==> src/rtl/mode_ctrl_pkg.sv <==
// mode_ctrl_pkg: shared types and constants for the mode_ctrl button front end.
//   state_t   - debounce FSM states
//   MODE_UP   - mode_o value for counting up   (updown_counter.mode_i = 0)
//   MODE_DOWN - mode_o value for counting down (updown_counter.mode_i = 1)
package mode_ctrl_pkg;

    typedef enum logic [1:0] {
        IDLE      = 2'd0,
        PRESS_CHK = 2'd1,
        HELD      = 2'd2,
        REL_CHK   = 2'd3
    } state_t;

    localparam logic MODE_UP   = 1'b0;
    localparam logic MODE_DOWN = 1'b1;

endpackage

==> src/rtl/mode_ctrl_btn_sync.sv <==
// btn_sync: two-flop synchroniser for the raw push-button.
//   clk_i   - clock
//   rst_i   - synchronous active-low reset, clears both flops to 0
//   async_i - raw asynchronous input
//   sync_o  - input synchronised to clk_i (two-cycle latency)
module btn_sync (
    input  logic clk_i,
    input  logic rst_i,
    input  logic async_i,
    output logic sync_o
);

    logic s1;
    logic s2;

    always_ff @(posedge clk_i) begin
        if (!rst_i) begin
            s1 <= 1'b0;
            s2 <= 1'b0;
        end else begin
            s1 <= async_i;
            s2 <= s1;
        end
    end

    assign sync_o = s2;

endmodule

==> src/rtl/mode_ctrl.sv <==
// mode_ctrl: debounces a raw push-button and toggles the up/down mode once
// per clean press. Optional long-press clear is enabled by defining
// MODE_CTRL_LONGPRESS_EN.
//   clk_i   - clock, rising edge
//   rst_i   - synchronous active-low reset
//   btn_i   - raw asynchronous button, active-high
//   mode_o  - mode to updown_counter (0 = up, 1 = down)
//   press_o - one-cycle pulse per accepted press
//   clr_o   - one-cycle long-press clear request (0 when feature absent)
module mode_ctrl
    import mode_ctrl_pkg::*;
#(
    parameter  int unsigned DEBOUNCE_CYCLES = 4,
    parameter  int unsigned LONG_CYCLES     = 16,
    localparam int unsigned CNT_W           = $clog2(LONG_CYCLES + 1)
) (
    input  logic clk_i,
    input  logic rst_i,
    input  logic btn_i,
    output logic mode_o,
    output logic press_o,
    output logic clr_o
);

    localparam logic [CNT_W-1:0] DB_LAST = CNT_W'(DEBOUNCE_CYCLES - 1);

    logic             btn_s;
    state_t           state;
    logic [CNT_W-1:0] cnt;
    logic             mode_q;
    logic             press_q;

`ifdef MODE_CTRL_LONGPRESS_EN
    localparam logic [CNT_W-1:0] LONG_LAST = CNT_W'(LONG_CYCLES - 1);
    localparam logic [CNT_W-1:0] LONG_MAX  = CNT_W'(LONG_CYCLES);

    logic [CNT_W-1:0] hold;
    logic             clr_q;
`endif

    btn_sync u_sync (
        .clk_i   (clk_i),
        .rst_i   (rst_i),
        .async_i (btn_i),
        .sync_o  (btn_s)
    );

    always_ff @(posedge clk_i) begin
        if (!rst_i) begin
            state   <= IDLE;
            cnt     <= '0;
            mode_q  <= MODE_UP;
            press_q <= 1'b0;
`ifdef MODE_CTRL_LONGPRESS_EN
            hold    <= '0;
            clr_q   <= 1'b0;
`endif
        end else begin
            press_q <= 1'b0;
`ifdef MODE_CTRL_LONGPRESS_EN
            clr_q   <= 1'b0;
`endif
            unique case (state)
                IDLE: begin
                    if (btn_s) begin
                        state <= PRESS_CHK;
                        cnt   <= '0;
                    end
                end
                PRESS_CHK: begin
                    if (!btn_s) begin
                        state <= IDLE;
                    end else if (cnt == DB_LAST) begin
                        state   <= HELD;
                        mode_q  <= ~mode_q;
                        press_q <= 1'b1;
`ifdef MODE_CTRL_LONGPRESS_EN
                        hold    <= '0;
`endif
                    end else begin
                        cnt <= cnt + 1'b1;
                    end
                end
                HELD: begin
                    if (!btn_s) begin
                        state <= REL_CHK;
                        cnt   <= '0;
                    end
`ifdef MODE_CTRL_LONGPRESS_EN
                    else begin
                        // Saturating at LONG_CYCLES guarantees a single clear per hold,
                        // including across release bounces back into HELD.
                        if (hold == LONG_LAST) begin
                            clr_q  <= 1'b1;
                            mode_q <= MODE_UP;
                        end
                        if (hold != LONG_MAX) begin
                            hold <= hold + 1'b1;
                        end
                    end
`endif
                end
                REL_CHK: begin
                    if (btn_s) begin
                        state <= HELD;
                    end else if (cnt == DB_LAST) begin
                        state <= IDLE;
                    end else begin
                        cnt <= cnt + 1'b1;
                    end
                end
            endcase
        end
    end

    assign mode_o  = mode_q;
    assign press_o = press_q;
`ifdef MODE_CTRL_LONGPRESS_EN
    assign clr_o   = clr_q;
`else
    assign clr_o   = 1'b0;
`endif

endmodule

==> config.mk <==
export PLATFORM = ihp-sg13g2
export DESIGN_NAME = mode_ctrl
export DESIGN_NICKNAME = d
export VERILOG_FILES = /design/src/rtl/mode_ctrl_pkg.sv /design/src/rtl/mode_ctrl_btn_sync.sv /design/src/rtl/mode_ctrl.sv
export SDC_FILE = /design/constraint.sdc
export NUM_CORES = 1
export LEC_CHECK = 0
export BUFFER_PORTS_ARGS = -buffer_cell sg13g2_buf_2
export CAP_MARGIN = 20
export CORE_AREA = 30 30 93 96
export DETAILED_ROUTE_END_ITERATION = 10
export DIE_AREA = 0 0 123 126
export PLACE_DENSITY = 0.38
export SYNTH_ARGS = -nofsm -noshare
export SYNTH_HDL_FRONTEND = slang
export SYNTH_SLANG_ARGS = --single-unit
==> constraint.sdc <==
create_clock -name clk_i -period 1.2 [get_ports clk_i]
set_clock_uncertainty 0.05 [all_clocks]
set_input_delay 0.24 -clock clk_i [delete_from_list [all_inputs] [get_ports clk_i]]
set_output_delay 0.24 -clock clk_i [all_outputs]
set_load 0.02 [all_outputs]
* Yosys cells after proc, flatten, opt, wreduce, memory -nomap -nowiden
Index checks and enable logic that the tools add are counted.
Operators by class: add/subtract/negate cells 1, multiply operators 0, divide/modulo/power cells 0, order comparisons 0, equality and inequality tests 10, shift operators 0, mux-type cells 14, bitwise logic cells 1, reduce and logical (&&, ||, !) cells 5
Operator list (number):
- 5-bit 2-to-1 mux | 5
- 5-bit one-hot mux with 4 select lines | 1
- 2-bit 2-to-1 mux | 6
- 2-bit one-hot mux with 4 select lines | 1
- 4-bit AND reduction | 2
- 3-bit AND reduction | 2
- 5-bit by 1-bit adder with 5-bit output, second input constant | 1
- 5-bit by 2-bit == test with 1-bit output, second input constant | 1
- 2-bit == test, second input constant | 2
- 2-bit by 1-bit inequality test with 1-bit output, second input constant | 2
- 2-bit inequality test, second input constant | 2
- 3-bit by 2-bit inequality test with 1-bit output, second input constant | 1
- 3-bit inequality test, second input constant | 1
- 2-bit by 1-bit == test with 1-bit output, second input constant | 1
- 2-bit logical NOT | 1
- 1-bit 2-to-1 mux | 1
- 1-bit inverter | 1
Storage, ports and cells: register bits after elaboration 11, bits in latches 0, memory bits (writable) 0, memory bits (read-only) 0, input bits 3, output and inout port bits 3, logic and storage cells 37, memories kept 0

* Depth between registers and ports, before layout
Gate-level depths: netlist (run 1).
word-level depth 4, gate-level depth with buffers 4, gate-level depth less buffers 4

* Modules after synthesis
A second synthesis (run 1) with hierarchy kept.
Second synthesis, totals: cells, all modules 57, area total of the unflattened synthesis 981.5 µm²
Modules (own cells, without submodules):
- mode_ctrl | instances 1, cells each 52, area an instance 858.1 µm², seq. area each 440.9 µm²
- btn_sync | instances 1, cells each 5, area an instance 123.4 µm², seq. area each 98.0 µm²

* Worst setup path before layout (run 1)
No wires, ideal clock.
path kind reg-to-reg, start reg state[1], end reg cnt[2], setup time 0.120 ns, arrival 0.784 ns, required time 1.030 ns, setup slack 0.246 ns, cell stages (with the launch flop) 5, buffers on the path 0, period minus slack after synthesis 0.954 ns, cells stage by stage dfrbpq_1 -> xor2_1 -> nand3_1 -> o21ai_1 -> and4_1
On the way: cells in the longest elaborated chain, start to end 3, elaborated cells on any way between the ends 10, those cells by class eq/ne (7); mux (1); reduce/logical (2)
Ends and longest elaborated chain:
- from (decl) | RTL line mode_ctrl.sv:28 | state_t state;
- from (signal assigned) | RTL line mode_ctrl.sv:50 | state <= IDLE;
- from (signal assigned) | RTL line mode_ctrl.sv:66 | state <= PRESS_CHK;
- from (signal assigned) | RTL line mode_ctrl.sv:72 | state <= IDLE;
- 2-bit by 1-bit == test with 1-bit output, or another cell as far along | RTL line mode_ctrl.sv:63 | unique case (state)
- 2-bit by 1-bit inequality test with 1-bit output (no source line) / 2-bit inequality test (equally long branches)
- 4-bit AND reduction (no source line)
- to (signal assigned) | RTL line mode_ctrl.sv:81 | cnt <= cnt + 1'b1;
- to (signal assigned) | RTL line mode_ctrl.sv:109 | cnt <= cnt + 1'b1;
- to (decl) | RTL line mode_ctrl.sv:29 | logic [CNT_W-1:0] cnt;
Several ways; a longest one is shown, not always the timed one. A chain may end at the register's enable or synchronous reset.

* Worst setup path in the final report (run 1)
Same ends and word-level chain as after synthesis.

==> flow_summary.ini, run 1 <==
[run_status]
status = finished clean

[clock_tree]
cts_htree_levels = 1
clkTransAtPathRegs_ps = 70
root_buffer = buf_2
cts_buffers = 3
cts_setup_buffers = 0
cts_tree = done
cts_buffer_depth = 2
cts_sinks = 11
cts.repair.resized = 0
cts_hold_buffers = 0
worstSkewPairLatency_ps = 170

[power]
powerDensity_mw_per_mm2 = 610.4
pwr-share-seq_pct = 76.8
p_leak_uw = 0.1826
total_power_uw = 650.1
ir_drop_mv = 1.557
comb_power_share_pct = 3.2
p_clk_share_pct = 20.0
switchingPower_uw = 93.58
p_sw_share_pct = 14.39
p_int_uw = 556.4

[floorplanning]
start_util_pct = 22.67
die_area_sq_mm = 0.01550
core_sq_mm = 0.004010
fp.dieW_um = 123
tap_cells = 0
row_count = 17
ios = 6
die_h_um = 126

[global_routing]
grt_max_degree = 7
grt_pass1_wl_mm = 2.095
antenna_found_initial = 0
grt_pass1_vias = 349
grt.overflow.total = 0
grtUsageTotal_pct = 1.314

[sta]
setup_violations = 0
fanout_violations = 0
tns_ps = 0
timing.final.ws_setup_ps = 170.3
max_freq_ghz = 0.9711
fin_crit_sh_pct = 85.81
tightest_slew_ps = 327.0
drv_slew = 0
grt_setup_unrepaired = false
max_slew_margin_pct = 86.96
finalCriticalPeriod_ps = 1030
hold_viol_final = 0

[setup_path]
endpoint_kind = register
path_max_fanout = 5
critical_path_class = register to register
cp.required_ps = 1200
cp-start-kind = register
worstPathArrival_ps = 1030

[drt]
highest_layer = Metal4
vias_per_cell = 4.778
antenna_left = 0
route.detailed.drc = 0
first_pass_iters = 4
wl_metal2_um = 754
metal4_length_um = 21
finalWirelength_mm = 1.325
drtIter0Drc = 16
dr_total_vias = 344
wire_per_inst_um = 18.40
wl_metal3_um = 550

[logic_synthesis]
yosysTopAreaCell = dfrbpq_1
synthCells = 52
synthTopCellsByArea = dfrbpq_1, nand2b_1, nor3_1, xor2_1, nor2_1
synth_top_area_share_pct = 59.28
ys_types = 19
syn_area_sq_um = 909.0
synth.avg_cell_area_sq_um = 17.48
ys_seq_elements = 11
yosysWarnings = 1
yosysSeqAreaShare_pct = 59.28

[cells_and_area]
n_antenna_cell = 0
syn2layout_area_growth_pct = 17.17
drive_gt1_share_pct = 9.722
final_cell_mix = dfrbpq_1, tiehi, buf_2
fin_util_pct = 26.56
nets = 76

[run]
cap_violations = 0

[placement]
port_buffers = 4
hpwlAfterDp_mm = 1.061
gp_congestion = 0.4837
place_ws_ps = 194.9

[min_path]
hold_path_class = input port to register
routing by layer:
| metal | vias to the layer above | global-route usage [%] |
|---|---|---|
| Metal1 | 204 | - |
| Metal2 | 138 | 3.735 |
| Metal5 | - | 0 |
| Metal3 | 2 | 1.778 |
| Metal4 | 0 | 0 |
power groups by stage:
stage                     logic (uW)  registers (uW)  clock network [uW]
after global placement          20.6             509                   0
after global routing            24.1             497                 155
final                           20.5             499                 130
after floorplan                 12.9             510                   0
after CTS                       20.2             498                 142
after detailed placement        20.2             509                   0
metrics by stage:
step / std cells / instance area (sq um) / hold WS (ps)
detailed placement: 68 / 1032 / 202.8
global route: 72 / 1065 / 147.9
finish: 72 / 1065 / 171.1
global placement: 68 / 1032 / 201.0
floorplan: 62 / 981.6 / 198.6
CTS: 72 / 1065 / 158.5
sequential cells by signal, indices dropped and copies added (netlist names):
name           count
press_o            1
cnt                5
state              2
u_sync.sync_o      1
mode_o             1
u_sync.s1          1
cell type report:
type	count	area, sq um
fill	291	2945
sequential	11	538.9
multi-input combinational	34	326.6
tie	12	87.09
timing repair buffer	7	58.06
clock buffer	3	27.22
inverter	4	21.77
clock inverter	1	5.443
critical path, stage by stage (launching register included):
cell and delay [ps]:
dfrbpq_1 220, xor2_1 220, nand3_1 150, o21ai_1 110
and4_1 170
cell usage after synthesis:
library cell,instances
inv_1,4
buf_1,1
xor2_1,3
and4_1,1
xnor2_1,1
nand2_1,3
nor2_1,5
tiehi,1
and2_1,3
nand3_1,1
tielo,1
nand4_1,2
or2_1,1
dfrbpq_1,11
nor4_1,1
nor3_1,5
nand2b_1,5
a21oi_1,2
o21ai_1,1
cells by family (layout without fill, tap and decap cells):
family          after synthesis  in the layout  synth area share, %
compound gates                3              3                2.994
xor+xnor                      4              4                6.387
buf+inv                       5             15                3.194
flops                        11             11                59.28
other cells                   2             12                1.597
simple gates                 27             27                26.55
final timing paths:
path / startpoint / end / slack, ps / cells past startpoint
hold reg to reg: u_sync.s1 / u_sync.sync_o / 220 / 1
setup reg to reg: state[1] / cnt[2] / 170 / 4
setup / recovery: state[1] / cnt[2] / 170 / 4
hold / removal: btn_i / u_sync.s1 / 170 / 2
Note: power is estimated with default switching activity, not from simulation.
==> run 2: changes to the inputs <==
--- a/config.mk
+++ b/config.mk
@@ -5,12 +5,13 @@
 export SDC_FILE = /design/constraint.sdc
 export NUM_CORES = 1
 export LEC_CHECK = 0
+export ABC_AREA = 1
 export BUFFER_PORTS_ARGS = -buffer_cell sg13g2_buf_2
 export CAP_MARGIN = 20
 export CORE_AREA = 30 30 93 96
 export DETAILED_ROUTE_END_ITERATION = 10
 export DIE_AREA = 0 0 123 126
-export PLACE_DENSITY = 0.38
+export PLACE_DENSITY = 0.39
 export SYNTH_ARGS = -nofsm -noshare
 export SYNTH_HDL_FRONTEND = slang
 export SYNTH_SLANG_ARGS = --single-unit
==> run 2 against run 1 <==
Compared with the run above: design area up 2.7%; combinational power up 14%; sequential share of layout area down 1.3 points; synthesized cell count up 17%; highest routed layer unchanged; hold slack worse by 4.0 ps; wire length down 4.1%; global-route usage about the same; total power up 0.40%.
==> flow_summary.ini, run 2 <==
[setup_path]
path_max_fanout = 4
cpMaxStageDelayCell = dfrbpq_1
cp_top_family = simple AND/OR/NAND/NOR gates
endpoint_kind = register
path_common_cell = nand2_1
cp.buffers_inverters = 0
worstSetupStartpoint = cnt[0]
worstPathArrival_ps = 930
cp.required_ps = 1200
cp-start-kind = register
critical_path_class = register to register
regToRegStartpoint = cnt[0]
path_cells = nand2_2 -> nor3_1 -> nand3_1 -> nand2_1 -> nand2_1 -> nor2b_1
critPathMaxStageDelay_ps = 230

[logic_synthesis]
yosysMostFrequentCell = dfrbpq_1
synth.avg_cell_area_sq_um = 15.73
ys_types = 20
synth_top_area_share_pct = 56.14
synth_ff_type = dfrbpq_1
synthCells = 61
ys_top_cells_by_count = dfrbpq_1, nand2_1, inv_1, nor2_1
syn_area_sq_um = 959.8
synthTopCellsByArea = dfrbpq_1, nand2_1, nor2_1, inv_1, nand2_2
yosysWarnings = 1
yosysTopAreaCell = dfrbpq_1
yosysSeqAreaShare_pct = 56.14
ys_seq_elements = 11

[clock_tree]
root_buffer = buf_2
worstSkewPairLatency_ps = 170
cts_setup_buffers = 0
cts_tree = done
cts_buffers = 3
cts.repair.resized = 0
cts_htree_levels = 1
clkTransAtPathRegs_ps = 70
cts_buffer_depth = 2
cts_hold_buffers = 0
cts_sinks = 11

[global_routing]
antenna_found_initial = 0
grt_pass1_vias = 376
grtUsageTotal_pct = 1.282
grt_max_degree = 8
grt_pass1_wl_mm = 2.059
grt.overflow.total = 0

[drt]
antenna_left = 0
metal4_length_um = 18
wl_metal2_um = 673
dr_total_vias = 373
finalWirelength_mm = 1.271
drtIter0Drc = 11
wl_metal3_um = 579
vias_per_cell = 4.782
wire_per_inst_um = 16.29
route.detailed.drc = 0
first_pass_iters = 4

[cells_and_area]
seq_area_sq_um = 538.9
nFillCells = 278
final_cell_mix = dfrbpq_1, tiehi, inv_1, nand2_1, nor2_1
nets = 82
multi_input_area_sq_um = 348.4
fin_cells = 78
drive_gt1_share_pct = 17.95
syn2layout_area_growth_pct = 13.99
largest-register = cnt
n_antenna_cell = 0
top_regs = cnt: 5 flops, state: 2 flops
largest_register_ffs = 5

[sta]
finalCriticalPeriod_ps = 923.7
max_freq_ghz = 1.083
timing.hold.ws_ps = 167.2
tightest_slew_ps = 199.8
drv_slew = 0
tns_ps = 0
hold_viol_final = 0
grt_setup_unrepaired = false
fanout_violations = 0
setup_violations = 0
max_slew_margin_pct = 92.03
fin_crit_sh_pct = 76.97
timing.final.ws_setup_ps = 276.3

[power]
p_sw_share_pct = 14.29
comb_power_share_pct = 3.6
p_leak_uw = 0.1839
switchingPower_uw = 93.25
powerDensity_mw_per_mm2 = 596.6
ir_drop_mv = 5.026
p_int_uw = 559.3
p_clk_share_pct = 19.8
pwr-share-seq_pct = 76.6
total_power_uw = 652.7

[run]
cap_violations = 0

[floorplanning]
die_area_sq_mm = 0.01550
die_h_um = 126
tap_cells = 0
ios = 6
core_sq_mm = 0.004010
fp.dieW_um = 123
start_util_pct = 23.94
row_count = 17

[min_path]
hold_path_class = input port to register
hold_start = btn_i

[placement]
dp_cells = 74
place_ws_ps = 299.2
gp_congestion = 0.4707
port_buffers = 4
hpwlAfterDp_mm = 1.017

[run_status]
status = finished clean
[run 2: cell types whose count changed in the layout (fill, tap and decap cells not counted), sizes merged, moves of 2 or more]
cell	previous run	this run
nand2	3	13
inv	5	10
nand2b	5	0
nor2	5	9
nor2b	0	4
nor3	5	1
buf	10	7
a21oi	2	4
and2	3	1
[run 2: kinds of logic after synthesis]
group,after synthesis,synth area share (%)
buffers and inverters,10,6.049
XOR/XNOR,3,4.537
flip-flops,11,56.14
other,2,1.512
AND/OR/NAND/NOR,31,27.98
AO/OA/AOI/OAI,4,3.781
[run 2: final timing paths]
path,endpoint,slack (ps),cells after the start
worst max-delay path,cnt[4],280,6
worst min register to register,u_sync.sync_o,210,2
worst max register to register,cnt[4],280,6
worst min-delay path,u_sync.s1,170,3
[run 2: worst min-delay path: cells and delay by family]
family                 cells  cell delay [ps]
and+or+nand+nor            1               30
buffers and inverters      2               80
[run 2: final cells by class]
type	count	share of cell area [%]
sequential	11	49.25
multi-input combinational	38	31.84
tie	12	7.960
inverter	9	4.643
timing repair buffer	4	3.317
clock buffer	3	2.488
clock inverter	1	0.4975
[run 2: power by group through the flow]
stage               registers, uW  logic (uW)  clock network (uW)
finish                        500        23.3                 129
global route                  498        26.9                 153
CTS                           499        23.1                 139
detailed placement            510        22.9                   0
global placement              510        23.1                   0
floorplan                     509        18.3                   0
[run 2: routing by layer]
metal | part of all wire (%) | GRT usage (%) | up-vias
Metal2 | 53 | 2.958 | 154
Metal5 | 0 | 0 | -
Metal4 | 1.4 | 0 | 0
Metal3 | 46 | 2.251 | 6
Metal1 | - | - | 213
[run 2: per-stage QoR]
stage | util (%) | instance area (sq um)
2_1_floorplan | - | 1032
3_3_place_gp | 26.47 | 1061
3_5_place_dp | 26.47 | 1061
4_1_cts | 27.29 | 1094
5_1_grt | 27.29 | 1094
6_report | 27.29 | 1094
==> run 3: changes to the inputs <==
--- a/config.mk
+++ b/config.mk
@@ -11,7 +11,7 @@
 export CORE_AREA = 30 30 93 96
 export DETAILED_ROUTE_END_ITERATION = 10
 export DIE_AREA = 0 0 123 126
-export PLACE_DENSITY = 0.39
+export PLACE_DENSITY = 0.41
 export SYNTH_ARGS = -nofsm -noshare
 export SYNTH_HDL_FRONTEND = slang
 export SYNTH_SLANG_ARGS = --single-unit
==> constraint.sdc (replaced) <==
create_clock -name clk_i -period 0.8 [get_ports clk_i]
set_clock_uncertainty 0.05 [all_clocks]
set_input_delay 0.16 -clock clk_i [delete_from_list [all_inputs] [get_ports clk_i]]
set_output_delay 0.16 -clock clk_i [all_outputs]
set_load 0.02 [all_outputs]
==> run 3 against run 2 <==
Compared with the run above: the run now ends with negative setup slack unresolved; critical path depth grew 1; sequential share of layout area decreased by 8.1 points; via count grew 15%; total power rose by 54%; largest cell class unchanged.
==> flow_summary.ini, run 3 (synthesis results as in run 2) <==
[run_status]
status = finished, violations left
violations = negative setup slack

[placement]
gp_congestion = 0.4634
port_buffers = 4
hpwlAfterDp_mm = 1.188
place_ws_ps = -62.72

[sta]
fin_crit_sh_pct = 109.0
grt_setup_unrepaired = true
hold_viol_final = 0
drv_slew = 0
finalCriticalPeriod_ps = 871.8
fanout_violations = 0
max_slew_margin_pct = 95.01
max_freq_ghz = 1.147
timing.final.ws_setup_ps = -71.76
setup_violations = 9
tightest_slew_ps = 125.1

[cells_and_area]
drive_gt1_share_pct = 30.69
top_regs = cnt: 5 flops, state: 2 flops
syn2layout_area_growth_pct = 38.37
largest_register_ffs = 5
largest-register = cnt
final_common_cell = buf_1
final_cell_mix = buf_1, tiehi, buf_2, inv_1
fin_util_pct = 33.12
nets = 105
n_antenna_cell = 0

[setup_path]
path_cells = nand2_2 -> nor2_2 -> nand2_2 -> buf_1 -> nand3_1 -> nand2_1 -> a21oi_1
r2r_end = cnt[3]
worstPathArrival_ps = 870
critical_path_class = register to register
cp_top_family = simple AND/OR/NAND/NOR gates
cp.required_ps = 800
crit_end = cnt[3]
worstSetupStartpoint = cnt[0]
cp-start-kind = register
r2r_setup_slack_ps = -70
critPathMaxStageDelay_ps = 200
cpMaxStageDelayCell = dfrbpq_2
crit_cells = 7
path_max_fanout = 7
r2r_cells = 7
endpoint_kind = register
cp.buffers_inverters = 1
path_common_cell = nand2_2
regToRegStartpoint = cnt[0]

[drt]
drtIter0Drc = 8
wire_per_inst_um = 14.66
route.detailed.drc = 0
first_pass_iters = 4
wl_metal3_um = 539
vias_per_cell = 4.248
metal4_length_um = 3
wl_metal2_um = 938
dr_total_vias = 429
finalWirelength_mm = 1.481
antenna_left = 0

[power]
powerDensity_mw_per_mm2 = 754.8
ir_drop_mv = 3.356
p_leak_uw = 0.1670

[floorplanning]
die_area_sq_mm = 0.01550
ios = 6
die_h_um = 126
tap_cells = 0
fp.dieW_um = 123
row_count = 17
start_util_pct = 23.94
core_sq_mm = 0.004010

[clock_tree]
worstSkewPairLatency_ps = 160
cts_hold_buffers = 0
clkTransAtPathRegs_ps = 70
root_buffer = buf_2
cts_buffers = 3
cts_tree = done
cts_htree_levels = 1
cts_buffer_depth = 2
cts_sinks = 11

[run]
cap_violations = 0

[min_path]
hold_path_class = input port to register
hold_start = btn_i
min_path_cells = 3

[global_routing]
grtUsageTotal_pct = 1.527
grt_max_degree = 8
grt_pass1_vias = 466
antenna_found_initial = 0
grt_pass1_wl_mm = 2.577
grt.overflow.total = 0
-- run 3: worst min-delay path, cell delays in order --
cell and delay [ps]:
buf_2 60, nand2_1 30, inv_1 20
-- run 3: power breakdown --
part	switching [uW]	internal [uW]
Sequential	2.69	749
Clock	116	78.8
Combinational	29.4	26.4
-- run 3: timing repair --
action                     4_1_cts  5_1_grt
gates resized for setup          9        6
setup endpoints to repair        9        9
pin swaps                        6        5
setup buffers                    4        2
-- run 3: per-stage QoR --
stage	TNS (ps)	total power, uW	hold WS (ps)	std cells	area (sq um)
after detailed placement	-361.8	810.9	204.6	92	1203
after global routing	-1119	1042	64.15	101	1328
after CTS	-620.4	1014	72.89	100	1299
after global placement	-401.0	811.3	205.5	92	1203
after floorplan	0	792.4	188.8	71	1034
final	-454.8	1003	82.87	101	1328
-- run 3: worst min-delay path by stage --
stage	end	slack [ps]
detailed placement	u_sync.sync_o	200
global placement	u_sync.sync_o	210
finish	u_sync.s1	80
floorplan	u_sync.sync_o	190
global route	u_sync.s1	60
CTS	u_sync.s1	70
-- run 3: cell type report --
cell class / count / area, sq um
repair buffers: 27 / 223.2
clock inverters: 1 / 5.443
fillers: 291 / 2682
flip-flops and latches: 11 / 546.1
inverters: 9 / 52.62
multi-input cells: 38 / 386.5
tie cells: 12 / 87.09
clock buffers: 3 / 27.22
-- run 3: layer usage --
layer | up-vias | share of wire, % | GRT usage (%)
Metal1 | 260 | - | -
Metal2 | 167 | 63 | 4.482
Metal3 | 2 | 36 | 1.959
Metal4 | 0 | 0.20 | 0
Metal5 | - | 0 | 0
